<file path="config.mk">
export PLATFORM = asap7
export DESIGN_NAME = icache_linefill_assembler_flat
export DESIGN_NICKNAME = d
export VERILOG_FILES = /design/src/rtl/icache_linefill_assembler_pkg.sv /design/src/rtl/icache_linefill_assembler_if.sv /design/src/rtl/icache_linefill_assembler_buf.sv /design/src/rtl/icache_linefill_assembler.sv /design/src/flat_wrapper.sv
export SDC_FILE = /design/constraint.sdc
export NUM_CORES = 1
export LEC_CHECK = 0
export ABC_CLOCK_PERIOD_IN_PS = 471
export BUFFER_PORTS_ARGS = -buffer_cell BUFx2_ASAP7_75t_R
export CAP_MARGIN = 10
export CORE_UTILIZATION = 60
export CORNER = BC
export CTS_BUF_LIST = BUFx8_ASAP7_75t_R
export DETAILED_ROUTE_END_ITERATION = 8
export HOLD_SLACK_MARGIN = 8.0
export PLACE_DENSITY = 0.87
export SYNTH_ARGS = -nofsm -noshare
export SYNTH_HDL_FRONTEND = slang
export SYNTH_SLANG_ARGS = --single-unit
</file>
<file path="constraint.sdc">
# times in ps, capacitances in fF
create_clock -name clk -period 471 [get_ports clk]
set_clock_uncertainty 5 [all_clocks]
set_input_delay 47.1 -clock clk [delete_from_list [all_inputs] [get_ports clk]]
set_output_delay 47.1 -clock clk [all_outputs]
set_load 3 [all_outputs]
</file>
<file path="src/rtl/icache_linefill_assembler_pkg.sv">
// Shared widths, buffer state encoding and record types for the I-cache
// line-fill assembler and its ping-pong buffers.
package icache_linefill_assembler_pkg;

  function automatic int beat_id_width(input int beat_num);
    return (beat_num > 1) ? $clog2(beat_num) : 1;
  endfunction

  localparam int ICACHE_REQ_OPCODE_WIDTH      = 5;
  localparam int ICACHE_REQ_TXNID_WIDTH       = 8;
  localparam int MSHR_ENTRY_INDEX_WIDTH       = 4;
  localparam int ICACHE_DOWNSTREAM_DATA_WIDTH = 512;
  localparam int ICACHE_BEAT_WIDTH            = 128;
  localparam int ICACHE_LINE_BEAT_NUM         = ICACHE_DOWNSTREAM_DATA_WIDTH / ICACHE_BEAT_WIDTH;
  localparam int ICACHE_BEAT_ID_WIDTH         = beat_id_width(ICACHE_LINE_BEAT_NUM);

  typedef enum logic [1:0] {
    BUF_FREE    = 2'd0,
    BUF_FILLING = 2'd1,
    BUF_FULL    = 2'd2
  } linefill_buf_state_e;

  typedef struct packed {
    logic [ICACHE_REQ_OPCODE_WIDTH-1:0] opcode;
    logic [ICACHE_REQ_TXNID_WIDTH-1:0]  txnid;
    logic [MSHR_ENTRY_INDEX_WIDTH-1:0]  entry_idx;
  } linefill_meta_t;

  // Complete snapshot of one buffer in the default line geometry.
  typedef struct packed {
    linefill_buf_state_e                     state;
    logic [ICACHE_LINE_BEAT_NUM-1:0]         mask;
    logic [ICACHE_REQ_OPCODE_WIDTH-1:0]      opcode;
    logic [ICACHE_REQ_TXNID_WIDTH-1:0]       txnid;
    logic [MSHR_ENTRY_INDEX_WIDTH-1:0]       entry_idx;
    logic [ICACHE_DOWNSTREAM_DATA_WIDTH-1:0] data;
  } linefill_buf_t;

endpackage

</file>
<file path="src/rtl/icache_linefill_assembler_if.sv">
// Beat-in / line-out channels of the line-fill assembler. The slave modport is
// the assembler's view; the master modport is the surrounding bus and consumer.
interface icache_linefill_assembler_if #(
  parameter int BEAT_WIDTH    = icache_linefill_assembler_pkg::ICACHE_BEAT_WIDTH,
  parameter int LINE_WIDTH    = icache_linefill_assembler_pkg::ICACHE_DOWNSTREAM_DATA_WIDTH,
  parameter int BEAT_ID_WIDTH = icache_linefill_assembler_pkg::ICACHE_BEAT_ID_WIDTH
);
  import icache_linefill_assembler_pkg::*;

  logic                               bus_rxdat_vld;
  logic                               bus_rxdat_rdy;
  logic [ICACHE_REQ_OPCODE_WIDTH-1:0] bus_rxdat_opcode;
  logic [ICACHE_REQ_TXNID_WIDTH-1:0]  bus_rxdat_txnid;
  logic [MSHR_ENTRY_INDEX_WIDTH-1:0]  bus_rxdat_entry_idx;
  logic [BEAT_ID_WIDTH-1:0]           bus_rxdat_beat_id;
  logic [BEAT_WIDTH-1:0]              bus_rxdat_data;

  logic                               line_vld;
  logic                               line_rdy;
  logic [ICACHE_REQ_OPCODE_WIDTH-1:0] line_opcode;
  logic [ICACHE_REQ_TXNID_WIDTH-1:0]  line_txnid;
  logic [MSHR_ENTRY_INDEX_WIDTH-1:0]  line_entry_idx;
  logic [LINE_WIDTH-1:0]              line_data;

  modport slave (
    input  bus_rxdat_vld, bus_rxdat_opcode, bus_rxdat_txnid,
           bus_rxdat_entry_idx, bus_rxdat_beat_id, bus_rxdat_data,
    output bus_rxdat_rdy,
    output line_vld, line_opcode, line_txnid, line_entry_idx, line_data,
    input  line_rdy
  );

  modport master (
    output bus_rxdat_vld, bus_rxdat_opcode, bus_rxdat_txnid,
           bus_rxdat_entry_idx, bus_rxdat_beat_id, bus_rxdat_data,
    input  bus_rxdat_rdy,
    input  line_vld, line_opcode, line_txnid, line_entry_idx, line_data,
    output line_rdy
  );

endinterface

</file>
<file path="src/rtl/icache_linefill_assembler_buf.sv">
// One line-fill buffer: FREE/FILLING/FULL state machine, per-beat mask,
// captured meta and per-slot beat storage.
module icache_linefill_buf
  import icache_linefill_assembler_pkg::*;
#(
  parameter int BEAT_WIDTH    = ICACHE_BEAT_WIDTH,
  parameter int LINE_WIDTH    = ICACHE_DOWNSTREAM_DATA_WIDTH,
  parameter int BEAT_NUM      = LINE_WIDTH / BEAT_WIDTH,
  parameter int BEAT_ID_WIDTH = beat_id_width(BEAT_NUM)
) (
  input  logic                     clk,
  input  logic                     rst_n,
  input  logic                     wr_en,
  input  linefill_meta_t           wr_meta,
  input  logic [BEAT_ID_WIDTH-1:0] wr_beat_id,
  input  logic [BEAT_WIDTH-1:0]    wr_data,
  input  logic                     rd_ack,
  output linefill_buf_state_e      state,
  output linefill_meta_t           meta,
  output logic [LINE_WIDTH-1:0]    data,
  output logic                     fill_done,
  output logic                     beat_drop
);

  linefill_buf_state_e state_reg, state_next;
  logic [BEAT_NUM-1:0] mask_reg, mask_next;
  logic [BEAT_NUM-1:0] beat_sel;
  logic [BEAT_NUM-1:0] slot_wr;
  linefill_meta_t      meta_reg;
  logic                meta_wr;

  // One-hot slot select; an out-of-range beat_id selects nothing.
  for (genvar gi = 0; gi < BEAT_NUM; gi++) begin : g_sel
    assign beat_sel[gi] = (wr_beat_id == BEAT_ID_WIDTH'(gi));
  end

  always_comb begin
    state_next = state_reg;
    mask_next  = mask_reg;
    slot_wr    = '0;
    meta_wr    = 1'b0;
    fill_done  = 1'b0;
    beat_drop  = 1'b0;
    case (state_reg)
      BUF_FREE: begin
        if (wr_en) begin
          if (beat_sel == '0) begin
            beat_drop = 1'b1;
          end else begin
            meta_wr   = 1'b1;
            slot_wr   = beat_sel;
            mask_next = beat_sel;
            if (&beat_sel) begin
              state_next = BUF_FULL;
              fill_done  = 1'b1;
            end else begin
              state_next = BUF_FILLING;
            end
          end
        end
      end
      BUF_FILLING: begin
        if (wr_en) begin
          // Foreign entry or already-filled slot: consume the beat, keep the old data.
          if ((beat_sel == '0) || (wr_meta.entry_idx != meta_reg.entry_idx) ||
              ((mask_reg & beat_sel) != '0)) begin
            beat_drop = 1'b1;
          end else begin
            slot_wr   = beat_sel;
            mask_next = mask_reg | beat_sel;
            if (&mask_next) begin
              state_next = BUF_FULL;
              fill_done  = 1'b1;
            end
          end
        end
      end
      BUF_FULL: begin
        if (rd_ack) begin
          state_next = BUF_FREE;
          mask_next  = '0;
        end
      end
      default: begin
        state_next = BUF_FREE;
        mask_next  = '0;
      end
    endcase
  end

  always_ff @(posedge clk or negedge rst_n) begin
    if (!rst_n) begin
      state_reg <= BUF_FREE;
      mask_reg  <= '0;
      meta_reg  <= '0;
    end else begin
      state_reg <= state_next;
      mask_reg  <= mask_next;
      if (meta_wr) begin
        meta_reg <= wr_meta;
      end
    end
  end

  for (genvar gi = 0; gi < BEAT_NUM; gi++) begin : g_slot
    logic [BEAT_WIDTH-1:0] slot_reg;

    always_ff @(posedge clk or negedge rst_n) begin
      if (!rst_n) begin
        slot_reg <= '0;
      end else if (slot_wr[gi]) begin
        slot_reg <= wr_data;
      end
    end

    assign data[gi*BEAT_WIDTH +: BEAT_WIDTH] = slot_reg;
  end

  assign state = state_reg;
  assign meta  = meta_reg;

endmodule

</file>
<file path="src/rtl/icache_linefill_assembler.sv">
// Ping-pong line-fill assembler: beats fill buf[fill_ptr] while buf[rd_ptr]
// presents its completed line to the data-array controller.
module icache_linefill_assembler
  import icache_linefill_assembler_pkg::*;
#(
  parameter int BEAT_WIDTH    = ICACHE_BEAT_WIDTH,
  parameter int LINE_WIDTH    = ICACHE_DOWNSTREAM_DATA_WIDTH,
  parameter int BEAT_NUM      = LINE_WIDTH / BEAT_WIDTH,
  parameter int BEAT_ID_WIDTH = beat_id_width(BEAT_NUM)
) (
  input  logic                       clk,
  input  logic                       rst_n,
  icache_linefill_assembler_if.slave bus,
  output logic                       asm_err
);

  localparam int BUF_NUM = 2;

  linefill_buf_state_e   buf_state [BUF_NUM];
  linefill_meta_t        buf_meta  [BUF_NUM];
  logic [LINE_WIDTH-1:0] buf_data  [BUF_NUM];
  logic [BUF_NUM-1:0]    buf_wr_en;
  logic [BUF_NUM-1:0]    buf_rd_ack;
  logic [BUF_NUM-1:0]    buf_fill_done;
  logic [BUF_NUM-1:0]    buf_beat_drop;

  logic           fill_ptr_reg, fill_ptr_next;
  logic           rd_ptr_reg, rd_ptr_next;
  logic           asm_err_reg, asm_err_next;
  logic           beat_acc;
  logic           line_hs;
  linefill_meta_t beat_meta;

  assign beat_meta = '{opcode:    bus.bus_rxdat_opcode,
                       txnid:     bus.bus_rxdat_txnid,
                       entry_idx: bus.bus_rxdat_entry_idx};

  // Both handshakes depend only on registered buffer state, never on line_rdy.
  assign bus.bus_rxdat_rdy = (buf_state[fill_ptr_reg] != BUF_FULL);
  assign beat_acc          = bus.bus_rxdat_vld && bus.bus_rxdat_rdy;

  assign bus.line_vld       = (buf_state[rd_ptr_reg] == BUF_FULL);
  assign line_hs            = bus.line_vld && bus.line_rdy;
  assign bus.line_opcode    = buf_meta[rd_ptr_reg].opcode;
  assign bus.line_txnid     = buf_meta[rd_ptr_reg].txnid;
  assign bus.line_entry_idx = buf_meta[rd_ptr_reg].entry_idx;
  assign bus.line_data      = buf_data[rd_ptr_reg];

  for (genvar gi = 0; gi < BUF_NUM; gi++) begin : g_buf
    assign buf_wr_en[gi]  = beat_acc && (fill_ptr_reg == 1'(gi));
    assign buf_rd_ack[gi] = line_hs && (rd_ptr_reg == 1'(gi));

    icache_linefill_buf #(
      .BEAT_WIDTH    (BEAT_WIDTH),
      .LINE_WIDTH    (LINE_WIDTH),
      .BEAT_NUM      (BEAT_NUM),
      .BEAT_ID_WIDTH (BEAT_ID_WIDTH)
    ) u_buf (
      .clk        (clk),
      .rst_n      (rst_n),
      .wr_en      (buf_wr_en[gi]),
      .wr_meta    (beat_meta),
      .wr_beat_id (bus.bus_rxdat_beat_id),
      .wr_data    (bus.bus_rxdat_data),
      .rd_ack     (buf_rd_ack[gi]),
      .state      (buf_state[gi]),
      .meta       (buf_meta[gi]),
      .data       (buf_data[gi]),
      .fill_done  (buf_fill_done[gi]),
      .beat_drop  (buf_beat_drop[gi])
    );
  end

  always_comb begin
    fill_ptr_next = fill_ptr_reg ^ (|buf_fill_done);
    rd_ptr_next   = rd_ptr_reg ^ line_hs;
    asm_err_next  = |buf_beat_drop;
  end

  always_ff @(posedge clk or negedge rst_n) begin
    if (!rst_n) begin
      fill_ptr_reg <= 1'b0;
      rd_ptr_reg   <= 1'b0;
      asm_err_reg  <= 1'b0;
    end else begin
      fill_ptr_reg <= fill_ptr_next;
      rd_ptr_reg   <= rd_ptr_next;
      asm_err_reg  <= asm_err_next;
    end
  end

  assign asm_err = asm_err_reg;

endmodule

</file>
<file path="src/flat_wrapper.sv">
// flat-port wrapper written by rule: the top's interface ports become plain ports
module icache_linefill_assembler_flat import icache_linefill_assembler_pkg::*;
#(
  parameter int BEAT_WIDTH    = ICACHE_BEAT_WIDTH,
  parameter int LINE_WIDTH    = ICACHE_DOWNSTREAM_DATA_WIDTH,
  parameter int BEAT_NUM      = LINE_WIDTH / BEAT_WIDTH,
  parameter int BEAT_ID_WIDTH = beat_id_width(BEAT_NUM)
)
  (clk, rst_n, asm_err, bus_bus_rxdat_vld, bus_bus_rxdat_opcode, bus_bus_rxdat_txnid, bus_bus_rxdat_entry_idx, bus_bus_rxdat_beat_id, bus_bus_rxdat_data, bus_bus_rxdat_rdy, bus_line_vld, bus_line_opcode, bus_line_txnid, bus_line_entry_idx, bus_line_data, bus_line_rdy);
  icache_linefill_assembler_if #(.BEAT_WIDTH(BEAT_WIDTH), .LINE_WIDTH(LINE_WIDTH), .BEAT_ID_WIDTH(BEAT_ID_WIDTH)) bus_i ();
  input  logic clk;
  input  logic rst_n;
  output logic asm_err;
  input wire logic [$bits(bus_i.bus_rxdat_vld)-1:0] bus_bus_rxdat_vld;
  input wire logic [$bits(bus_i.bus_rxdat_opcode)-1:0] bus_bus_rxdat_opcode;
  input wire logic [$bits(bus_i.bus_rxdat_txnid)-1:0] bus_bus_rxdat_txnid;
  input wire logic [$bits(bus_i.bus_rxdat_entry_idx)-1:0] bus_bus_rxdat_entry_idx;
  input wire logic [$bits(bus_i.bus_rxdat_beat_id)-1:0] bus_bus_rxdat_beat_id;
  input wire logic [$bits(bus_i.bus_rxdat_data)-1:0] bus_bus_rxdat_data;
  output wire logic [$bits(bus_i.bus_rxdat_rdy)-1:0] bus_bus_rxdat_rdy;
  output wire logic [$bits(bus_i.line_vld)-1:0] bus_line_vld;
  output wire logic [$bits(bus_i.line_opcode)-1:0] bus_line_opcode;
  output wire logic [$bits(bus_i.line_txnid)-1:0] bus_line_txnid;
  output wire logic [$bits(bus_i.line_entry_idx)-1:0] bus_line_entry_idx;
  output wire logic [$bits(bus_i.line_data)-1:0] bus_line_data;
  input wire logic [$bits(bus_i.line_rdy)-1:0] bus_line_rdy;
  assign bus_i.bus_rxdat_vld = bus_bus_rxdat_vld;
  assign bus_i.bus_rxdat_opcode = bus_bus_rxdat_opcode;
  assign bus_i.bus_rxdat_txnid = bus_bus_rxdat_txnid;
  assign bus_i.bus_rxdat_entry_idx = bus_bus_rxdat_entry_idx;
  assign bus_i.bus_rxdat_beat_id = bus_bus_rxdat_beat_id;
  assign bus_i.bus_rxdat_data = bus_bus_rxdat_data;
  assign bus_bus_rxdat_rdy = bus_i.bus_rxdat_rdy;
  assign bus_line_vld = bus_i.line_vld;
  assign bus_line_opcode = bus_i.line_opcode;
  assign bus_line_txnid = bus_i.line_txnid;
  assign bus_line_entry_idx = bus_i.line_entry_idx;
  assign bus_line_data = bus_i.line_data;
  assign bus_i.line_rdy = bus_line_rdy;
  icache_linefill_assembler #(.BEAT_WIDTH(BEAT_WIDTH), .LINE_WIDTH(LINE_WIDTH), .BEAT_NUM(BEAT_NUM), .BEAT_ID_WIDTH(BEAT_ID_WIDTH)) u_core (.clk(clk), .rst_n(rst_n), .bus(bus_i), .asm_err(asm_err));
endmodule
</file>
==> results of run 1 <==
==> per-stage QoR <==
| step | util (%) | instance area (um2) | hold WS [ps] | worst slack (ps) | power, mW |
|---|---|---|---|---|---|
| finish | 72.65 | 927.0 | 11.38 | 72.81 | 13.36 |
| detailed placement | 66.95 | 854.2 | 37.66 | 112.7 | 10.44 |
| global route | 72.65 | 927.0 | 10.51 | 60.22 | 13.68 |
| floorplan | - | 818.2 | 25.20 | 233.3 | 9.236 |
| global placement | 66.95 | 854.2 | 38.27 | 123.5 | 10.36 |
| CTS | 72.63 | 926.7 | 8.377 | 85.45 | 13.25 |
==> worst max-delay path by stage <==
stage                                              startpoint                                                   endpoint  slack, ps  cells past startpoint
detailed placement                   bus_bus_rxdat_beat_id[0]   u_core.g_buf[1].u_buf.g_slot[3].slot_reg[86]$_DFFE_PN0P_        113                      7
CTS                               u_core.rd_ptr_reg$_DFF_PN0_                                         bus_line_data[238]         85                      6
finish                            u_core.rd_ptr_reg$_DFF_PN0_                                          bus_line_data[28]         73                      5
global route                      u_core.rd_ptr_reg$_DFF_PN0_                                         bus_line_data[239]         60                      6
floorplan           u_core.g_buf[0].u_buf.meta[3]$_DFFE_PN0P_  u_core.g_buf[0].u_buf.g_slot[2].slot_reg[100]$_DFFE_PN0P_        233                      9
global placement                     bus_bus_rxdat_beat_id[1]   u_core.g_buf[0].u_buf.g_slot[2].slot_reg[46]$_DFFE_PN0P_        124                      8
==> tightest hold or removal path: stages <==
cell and delay [ps]:
BUFx2 10, BUFx2 12, BUFx8 19, BUFx6f 26
==> synthesized netlist by cell type, drive strengths merged <==
| library cell | count |
|---|---|
| AND2 | 27 |
| AND3 | 514 |
| AND4 | 1 |
| AO21 | 678 |
| AO211 | 1 |
| AO31 | 1 |
| AO32 | 1 |
| AOI21 | 21 |
| BUF | 410 |
| DFFASRHQN | 1073 |
| INV | 521 |
| NAND2 | 907 |
| NAND3 | 1 |
| NOR2 | 168 |
| OA21 | 900 |
| OA211 | 4 |
| OA22 | 1 |
| OA31 | 2 |
| OAI21 | 11 |
| OR2 | 6 |
| OR3 | 10 |
| OR4 | 5 |
| OR5 | 2 |
| TIEHI | 1 |
| XNOR2 | 4 |
| XOR2 | 4 |
==> per-layer routing <==
| metal | track usage, % | wire, um | vias up |
|---|---|---|---|
| M4 | 5.878 | 3769 | 731 |
| M3 | 34.64 | 10240 | 6366 |
| M5 | 3.961 | 725 | 6 |
| M7 | 0 | 0 | - |
| M2 | 37.38 | 5493 | 32160 |
| M1 | - | - | 20460 |
| M6 | 0 | 7 | 0 |
==> cells by family after synthesis <==
family,share of synthesized area [%]
AND/OR/NAND/NOR,18.66
AO/OA/AOI/OAI,20.52
XOR/XNOR,0.1739
buffers and inverters,7.904
flip-flops,52.74
other,0.005671
==> power by group through the flow <==
stage                     clock network, mW  registers [mW]  logic (mW)
after floorplan                           0            5.58        3.65
after global placement                    0            5.63        4.73
after detailed placement                  0            5.66        4.78
after CTS                              2.65            5.59        5.01
after global routing                   2.76            5.65        5.26
final                                  2.67            5.61        5.09
==> final cells by class <==
cell class,instances,area [um2],area share (%)
tap,331,9.652,1.041
inverter,521,22.80,2.460
timing repair buffer,1416,108.0,11.65
clock inverter,50,2.522,0.2721
multi-input combinational,3269,304.3,32.82
clock buffer,149,26.07,2.812
sequential,1073,406.8,43.88
tie,1073,46.93,5.063
==> repair_timing <==
action,in CTS,in global routing
hold endpoints to repair,1135,0
endpoints found under the setup margin,0,0
resized for setup,0,0
hold buffers,602,0
==> results.md, run 1 <==
- Initial Utilization: 60.44%
- Vias/cell: 7.577
- Worst-case clock buffer depth: 3
- CTS Buf Count: 116
- Post-DRT Antenna Nets: 0
- Nets: 7621
- Port Buffers: 682
- Htree depth: 3
- Via count: 59720
- Mapped Area: 771.3 um2
- Clock Pin Slew Worst Setup and Hold Paths: 12 ps
- Global route overflow: 0
- Synth top area cells: DFFASRHQNx1 53%, OA21x2 12%, NAND2x1 10%
- Setup repair bufs after CTS: 0
- Clk pwr share: 20.0%
- First-pass GRT wire length: 30.54 mm
- Core area: 0.001276 mm2
- Antenna fix cells: 0
- Psw: 4.457 mW
- Placed Cells: 7080
- Delay-heaviest family, CP: buffers and inverters
- Die H: 37.85 um
- Final setup viols: 0
- RSZ-0062 raised after global routing: no
- Dpl hpwl: 12.82 mm
- YS warnings: 1
- Leak pwr: 516.1 nW
- Drt drc: 0
- R2R setup slack: 89 ps
- Seq cells post-synth: 1073
- Wire per inst: 2.568 um
- Sink Count: 1073
- CP bufs+invs: 3
- Max Cap Violations: 0
- Worst Tran Pin Value: 344.1 ps
- Hold Fails Final Rpt: 0
- Clk Latency, worst-skew pair: 81 ps
- Sequential fraction of the synthesis area: 52.74%
- PwrDens: 14420 mW/mm2
- Synth cell types: 34
- CP Max Fanout: 70
- WL final: 20.24 mm
- Slowest CP cell: BUFx3
- Most frequent cells in the layout: 1283 x BUFx2, 1073 x DFFASRHQNx1, 1073 x TIEHIx1
- Filler cells: 5351
- Vias in the first global route: 54110
- Layout cell share with drive strength beyond 1: 35.21%
- CP Cell Sequence: BUFx6f, BUFx3, NAND2x1, OA21x2, BUFx2
- Row count: 132
- Largest net degree at the start of global routing: 134
- DIE AREA: 0.001433 mm2
- Fin cells: 7882
- Pins over their slew limit: 34
- F_max: 2511 MHz
- Reg2reg start: u_core.g_buf[1].u_buf.meta[0]$_DFFE_PN0P_
- DR iter-0 viols: 1866
- Status: finished, violations left
- Sw frac: 33.36%
- Root Buffer: BUFx8
- GR Util All Layers: 16.58%
- Kind of critical path: reg -> out
- Die Wd: 37.85 um
- Design internal power: 8.905 mW
- Cells after Synth: 5274
- Drt pass-1 iters: 5
- Placer Congestion: 0.6003
- Final Cycle Share: 84.54%
- Crit-path max cell delay: 74 ps
- Reg power frac: 41.9%
- Ports: 683
- Synth top area share: 52.74%
- Crit path DAT: 346 ps
- Worst VDD drop: 4.866 mV
- Nature of the critical path endpoint: primary output
- Final min period: 398.2 ps
- Failing checks: max-slew violations
- Commonest non-fill, non-tap cell in the layout: BUFx2
- Layout area overhead: 20.19%
- Rel. slew slack: -7.521%
- Data required, critical path: 419 ps
- TNS Setup: 0 ps
- Post-synth top area cell: DFFASRHQNx1
- Worst R2R Path Depth: 7
- Worst Hold Class: in -> async
- Critical R2R Capture: u_core.g_buf[1].u_buf.g_slot[2].slot_reg[56]$_DFFE_PN0P_
- Avg Synthesized Cell Area: 0.1462 um2
- Logic pwr share: 38.1%
- CP Launch Type: register
- CTS tree: built
- Max reg flops: 1024
Note: power is estimated with default switching activity, not from simulation.
==> run 2: changes to the inputs <==
ABC_AREA = 1   (was not set)
ABC_CLOCK_PERIOD_IN_PS = 350   (was 471)
CORE_UTILIZATION = 56   (was 60)
PLACE_DENSITY = 0.85   (was 0.87)
clock period = 350 ps   (was 471 ps; I/O delays follow)
==> run 2 against run 1 <==
The run ends with negative setup slack unresolved. Hold slack improved by 4.0 ps. Register-to-register slack lost 68 ps. Via count increased by 20%. Sequential power shrank 30%. Clock power up 43%. Synthesized area rose by 24%. Sequential cell count is the same. Utilization is 6.1 points lower. Largest cell class is now multi-input combinational cells. Highest routed layer is now M7.
==> results.md, run 2 <==
- First-pass GRT wire length: 37.61 mm (+23%)
- Reg2reg start: u_core.g_buf[0].u_buf.state[1]$_DFFE_PN0P_
- Fin cells: 9950 (+26%)
- Pins over their slew limit: 0 (-100%)
- Most frequent cell after synthesis: NOR2x1
- Worst VDD drop: 4.184 mV (-14%)
- Nature of the critical path endpoint: primary output
- Seq cells post-synth: 1073 (unchanged)
- Most frequent cells in the layout: 1565 x BUFx2, 1118 x NOR2x1, 1088 x INVx1
- Ys flop type: DFFASRHQNx1
- Crit path DAT: 315 ps (-31 ps)
- CP Max Fanout: 88 (+26%)
- Die H: 43.29 um (+14%)
- CP Cell Sequence: BUFx10, BUFx10, NOR2x1, AO21x1, BUFx2
- Worst Hold Class: in -> async
- Row count: 152 (+15%)
- WL final: 25.07 mm (+24%)
- Clk Latency, worst-skew pair: 83 ps (+2 ps)
- Layout area overhead: 18.06%
- GR Util All Layers: 15.87% (-0.71 points)
- Worst Setup SP: u_core.rd_ptr_reg$_DFF_PN0_
- Ports: 683 (unchanged)
- Die Wd: 43.29 um (+14%)
- Critical R2R Capture: u_core.g_buf[0].u_buf.g_slot[1].slot_reg[117]$_DFFE_PN0P_
- Sequential fraction of the synthesis area: 42.61% (-10 points)
- Commonest non-fill, non-tap cell in the layout: BUFx2
- Slowest CP cell: DFFASRHQNx1
- Most frequent CP cell: BUFx10
- Area after DPL: 0.001029 mm2 (+21%)
- Root Buffer: BUFx8
- Vias/cell: 7.175 (-5.3%)
- Post-synth top area cell: DFFASRHQNx1
- Vias in the first global route: 65980 (+22%)
- Sink Count: 1073 (unchanged)
- Via count: 71390 (+20%)
- Drt drc: 0 (unchanged)
- Initial Utilization: 56.38% (-4.1 points)
- Core area: 0.001693 mm2 (+33%)
- Share of synthesized registers carrying an async set or reset: 100.0% (unchanged)
- Post-DRT Antenna Nets: 0 (unchanged)
- Final Cycle Share: 101.5%
- Total power: 11.29 mW (-16%)
- DR iter-0 viols: 1553 (-17%)
- CTS tree: built
- Synth top cells by count: 1126 x NOR2x1, 1073 x DFFASRHQNx1, 1052 x NAND2x1
- Worst-case clock buffer depth: 3 (unchanged)
- Max reg flops: 1024 (unchanged)
- Htree depth: 3 (unchanged)
- Synth top area share: 42.61% (-10 points)
- Port Buffers: 682 (unchanged)
- Cells after Synth: 7048 (+34%)
- Dpl hpwl: 16.35 mm (+28%)
- Placed Cells: 8839 (+25%)
- Final min period: 355.1 ps
- Antenna fix cells: 0 (unchanged)
- Status: finished, violations left
- YS warnings: 1 (unchanged)
- Max Cap Violations: 0 (unchanged)
- RSZ-0062 raised after global routing: yes
- Mapped Area: 954.5 um2 (+24%)
- Nets: 9623 (+26%)
- Final setup viols: 14 (+14)
- DIE AREA: 0.001874 mm2 (+31%)
- Worst Tran Pin Value: 181.8 ps (-162.3 ps)
- Clock Pin Slew Worst Setup and Hold Paths: 13 ps (about the same)
- TNS Setup: -30.97 ps (-30.97 ps)
- Synth cell types: 29 (-15%)
- CP bufs+invs: 3 (unchanged)
- Crit-path max cell delay: 50 ps (-23 ps)
- CTS Buf Count: 121 (+4.3%)
- Final worst slack: -5.095 ps (-77.91 ps)
- Placer Congestion: 0.5834 (-2.8%)
- Avg Synthesized Cell Area: 0.1354 um2 (-7.4%)
- R2R setup slack: 21 ps (-68 ps)
- Global route overflow: 0 (unchanged)
- Worst R2R Path Depth: 10 (+3)
- Data required, critical path: 310 ps (-109 ps)
- Failing checks: negative setup slack
- Leak pwr: 584.3 nW (+13%)
- Hold Fails Final Rpt: 0 (unchanged)
- Layout cell share with drive strength beyond 1: 26.49% (-8.7 points)
- PwrDens: 10020 mW/mm2 (-30%)
- Wire per inst: 2.520 um (-1.9%)
- Drt pass-1 iters: 4 (-1)
- Largest net degree at the start of global routing: 106 (-21%)
- F_max: 2816 MHz
- Final instance area: 0.001127 mm2 (+22%)
- Synth top area cells: DFFASRHQNx1 43%, NOR2x1 10%, NAND2x1 9.6%
- Kind of critical path: reg -> out
- Rel. slew slack: 43.18% (+51 points)
- Delay-heaviest family, CP: buffers and inverters
- CP Launch Type: register
==> run 2: worst max-delay path by stage <==
stage	end	depth (start not counted)
after global routing	bus_line_data[171]	6
final	bus_line_data[156]	5
after global placement	u_core.g_buf[0].u_buf.g_slot[1].slot_reg[72]$_DFFE_PN0P_	12
after floorplan	u_core.g_buf[0].u_buf.g_slot[3].slot_reg[28]$_DFFE_PN0P_	11
after detailed placement	u_core.g_buf[0].u_buf.g_slot[2].slot_reg[121]$_DFFE_PN0P_	12
after CTS	bus_line_data[506]	5
==> run 2: metrics by stage <==
stage               worst slack (ps)  util [%]  hold WS [ps]
global placement               49.60     60.80         36.50
floorplan                      109.2         -         13.10
finish                        -5.095     66.56         15.42
CTS                            1.446     66.45         9.132
global route                  -2.739     66.56         14.54
detailed placement             45.61     60.80         34.82
==> run 2: where the power goes <==
part,internal (mW),switching (mW)
Sequential,3.59,0.359
Combinational,1.42,2.11
Clock,2.06,1.75
==> run 2: cell type report <==
class                      count  area [um2]
tap                          381       11.11
fill                        7040       566.2
clock buffer                 156       27.29
tie                         1073       46.93
sequential                  1073       406.8
inverter                    1047       45.87
clock inverter                64       3.907
multi-input combinational   4329       441.4
timing repair buffer        1827       143.7
==> run 2: worst register-to-register path, stage delays in order (launching register included) <==
cell	delay, ps
DFFASRHQNx1	60
INVx3	19
NAND2x2	17
AND3x1	28
OAI21x1	18
AOI21x1	21
BUFx6f	19
BUFx6f	29
AOI21x1	77
NOR2x2	10
BUFx2	13
==> run 2: logic make-up after synthesis <==
group	Yosys count	synth area share, %
buf+inv	1645	11.30
other cells	1	0.004582
simple gates	2694	27.71
xor+xnor	13	0.2184
compound gates	1622	18.16
flops	1073	42.61
==> run 2: timing repair <==
item,CTS,global route
pin swaps,0,1
hold buffers,885,0
gates resized for setup,2,22
cloned,0,2
setup buffers,0,4
hold endpoints to repair,1236,0
setup endpoints to repair,27,171
==> run 2: per-layer routing <==
layer,part of all wire (%),global-route usage (%),wire (um),vias to the layer above
M1,-,-,-,25020
M5,3.2,3.189,803,16
M2,27,34.51,6708,38700
M4,18,5.282,4497,803
M7,0.032,0.05927,8,-
M3,52,34.48,13030,6853
M6,0.088,0.1124,22,2
==> run 3: changes to the inputs <==
PLACE_DENSITY = not set   (was 0.85)
PLACE_DENSITY_LB_ADDON = 0.15   (was not set)
==> run 3 against run 2 <==
Register-to-register slack improved by 4 ps. Highest routed layer is now M6. Critical path depth unchanged. Utilization increased by 0.22 points. Sequential share of layout area decreased by 0.12 points. Largest power group is now the clock network. Final cell count about the same. Maximum frequency about the same. The run still ends with negative setup slack unresolved.
==> results.md, run 3 (same netlist as run 2, synthesis figures left out) <==
- Status: finished, violations left
- Failing checks: negative setup slack
- Vias/cell: 7.041 (-1.9%)
- Max Cap Violations: 0 (unchanged)
- CP Cell Sequence: BUFx6f, BUFx12f, NOR2x1, AO21x1, BUFx2
- CTS tree: built
- Worst-case clock buffer depth: 3 (unchanged)
- CP Max Fanout: 115 (+31%)
- Final Cycle Share: 101.5% (about the same)
- Root Buffer: BUFx8
- Crit-path max cell delay: 50 ps (about the same)
- DIE AREA: 0.001874 mm2 (unchanged)
- CP bufs+invs: 3 (unchanged)
- Max reg flops: 1024 (unchanged)
- RSZ-0062 raised after global routing: yes
- Clk Latency, worst-skew pair: 84 ps (about the same)
- M3 wire length: 12.38 mm (-5.0%)
- Fin cells: 9959 (+0.090%)
- Ports: 683 (unchanged)
- Worst VDD drop: 3.607 mV (-14%)
- Data required, critical path: 310 ps (about the same)
- Htree depth: 4 (+1)
- Dpl hpwl: 16.06 mm (-1.7%)
- Port Buffers: 682 (unchanged)
- Die H: 43.29 um (unchanged)
- Leak pwr: 589.4 nW (+0.88%)
- CP Launch Type: register
- CTS Buf Count: 134 (+11%)
- Commonest non-fill, non-tap cell in the layout: BUFx2
- Nature of the critical path endpoint: primary output
- Layout area overhead: 18.46%
- WHS: 20.71 ps (+5.291 ps)
- Slowest CP cell: DFFASRHQNx1
- Initial Utilization: 56.38% (unchanged)
- Filler cells: 8809 (+25%)
- Sink Count: 1073 (unchanged)
- Die Wd: 43.29 um (unchanged)
- Via count: 70120 (-1.8%)
- Worst Tran Pin Value: 266.2 ps (+84.39 ps)
- Pins over their slew limit: 0 (unchanged)
- Most frequent cells in the layout: 1576 x BUFx2, 1119 x NOR2x1, 1082 x INVx1
- Placed Cells: 8831 (-0.091%)
- Final worst slack: -5.191 ps (-0.09537 ps)
- Delay-heaviest family, CP: buffers and inverters
- Core area: 0.001693 mm2 (unchanged)
- Drt drc: 0 (unchanged)
- First-pass GRT wire length: 36.47 mm (-3.0%)
- Placer Congestion: 0.5865 (+0.53%)
- Worst Hold Class: in -> reg
- WL M4: 3.441 mm (-23%)
- Final min period: 355.2 ps (+0.09537 ps)
- Row count: 152 (unchanged)
- Hold Fails Final Rpt: 0 (unchanged)
- Vias in the first global route: 63870 (-3.2%)
- M2 Routed Length: 7.841 mm (+17%)
- Layout cell share with drive strength beyond 1: 26.61% (+0.12 points)
- GR Util All Layers: 15.45% (-0.42 points)
- Global route overflow: 0 (unchanged)
- DR iter-0 viols: 1295 (-17%)
- Drt pass-1 iters: 5 (+1)
- Nets: 9635 (+0.12%)
- Clock Pin Slew Worst Setup and Hold Paths: 12 ps (about the same)
- Post-DRT Antenna Nets: 0 (unchanged)
- F_max: 2815 MHz (about the same)
- PwrDens: 10150 mW/mm2 (+1.3%)
- Crit path DAT: 315 ps (about the same)
- Largest net degree at the start of global routing: 141 (+33%)
- WL final: 24.35 mm (-2.9%)
- Rel. slew slack: 16.81% (-26 points)
- Final setup viols: 18 (+4)
- Kind of critical path: reg -> out
- Antenna fix cells: 0 (unchanged)
- Wire per inst: 2.445 um (-3.0%)
[run 3: cell count changes in the layout (fill, tap and decap cells not counted), sizes merged]
cell,change
BUF,+19
CKINVDC,-2
INV,-8
[run 3: final cells by class]
| cell class | instances | area, um2 | share of cell area (%) |
|---|---|---|---|
| multi-input combinational | 4329 | 441.3 | 39.03 |
| tap | 381 | 11.11 | 0.9826 |
| clock inverter | 54 | 2.697 | 0.2386 |
| clock buffer | 176 | 30.79 | 2.723 |
| tie | 1073 | 46.93 | 4.151 |
| timing repair buffer | 1826 | 145.2 | 12.85 |
| sequential | 1073 | 406.8 | 35.97 |
| inverter | 1047 | 45.87 | 4.057 |
[run 3: where the power goes]
group | internal [mW] | switching (mW)
clock network | 2.30 | 1.74
registers | 3.59 | 0.350
logic | 1.42 | 2.08
[run 3: final timing paths]
| kind | from | slack [ps] | cells after the start | endpoint |
|---|---|---|---|---|
| max | u_core.rd_ptr_reg$_DFF_PN0_ | -5 | 5 | bus_line_data[402] |
| min | bus_bus_rxdat_opcode[3] | 21 | 7 | u_core.g_buf[1].u_buf.meta[15]$_DFFE_PN0P_ |
| max reg2reg | u_core.g_buf[1].u_buf.state[1]$_DFFE_PN0P_ | 25 | 11 | u_core.g_buf[1].u_buf.g_slot[2].slot_reg[89]$_DFFE_PN0P_ |
| min reg2reg | u_core.g_buf[0].u_buf.mask_reg[0]$_DFFE_PN0P_ | 38 | 1 | u_core.g_buf[0].u_buf.mask_reg[0]$_DFFE_PN0P_ |
| max in group asynchronous | rst_n | 149 | 7 | u_core.g_buf[0].u_buf.g_slot[0].slot_reg[79]$_DFFE_PN0P_ |
| min in group asynchronous | rst_n | 23 | 5 | u_core.g_buf[0].u_buf.g_slot[0].slot_reg[69]$_DFFE_PN0P_ |
[run 3: layer usage]
| metal | GRT usage [%] | part of all wire (%) | up-vias |
|---|---|---|---|
| M4 | 4.393 | 14 | 649 |
| M3 | 32.47 | 51 | 5245 |
| M5 | 2.827 | 2.8 | 2 |
| M2 | 36.06 | 32 | 39190 |
| M7 | 0 | 0 | - |
| M1 | - | - | 25040 |
| M6 | 0 | 0.012 | 0 |
[run 3: timing repair]
action	in CTS	in global routing
gates cloned	0	3
pin swaps	0	5
hold buffers	895	0
setup buffers	0	0
hold endpoints to repair	1434	0
resized for setup	3	33
endpoints found under the setup margin	37	251
[run 3: worst register-to-register path, stage by stage, from the launching register on]
cell and delay (ps):
DFFASRHQNx1 50, BUFx3 26, INVx1 15, NOR2x1 15, AO21x1 19, NOR2x2 17, AOI21x1 21, BUFx6f 21
BUFx24 30, OAI21x1 64, NAND2x1 13, BUFx2 14
[run 3: metrics by stage]
stage	util, %	setup slack (ps)	instance area, um2	power [mW]	TNS (ps)
after detailed placement	60.82	41.06	1030	7.327	0
after floorplan	-	109.2	1001	6.364	0
after CTS	66.66	3.102	1129	11.47	0
after global routing	66.78	-8.908	1131	11.82	-129.4
final	66.78	-5.191	1131	11.48	-39.75
after global placement	60.82	42.95	1030	7.304	0
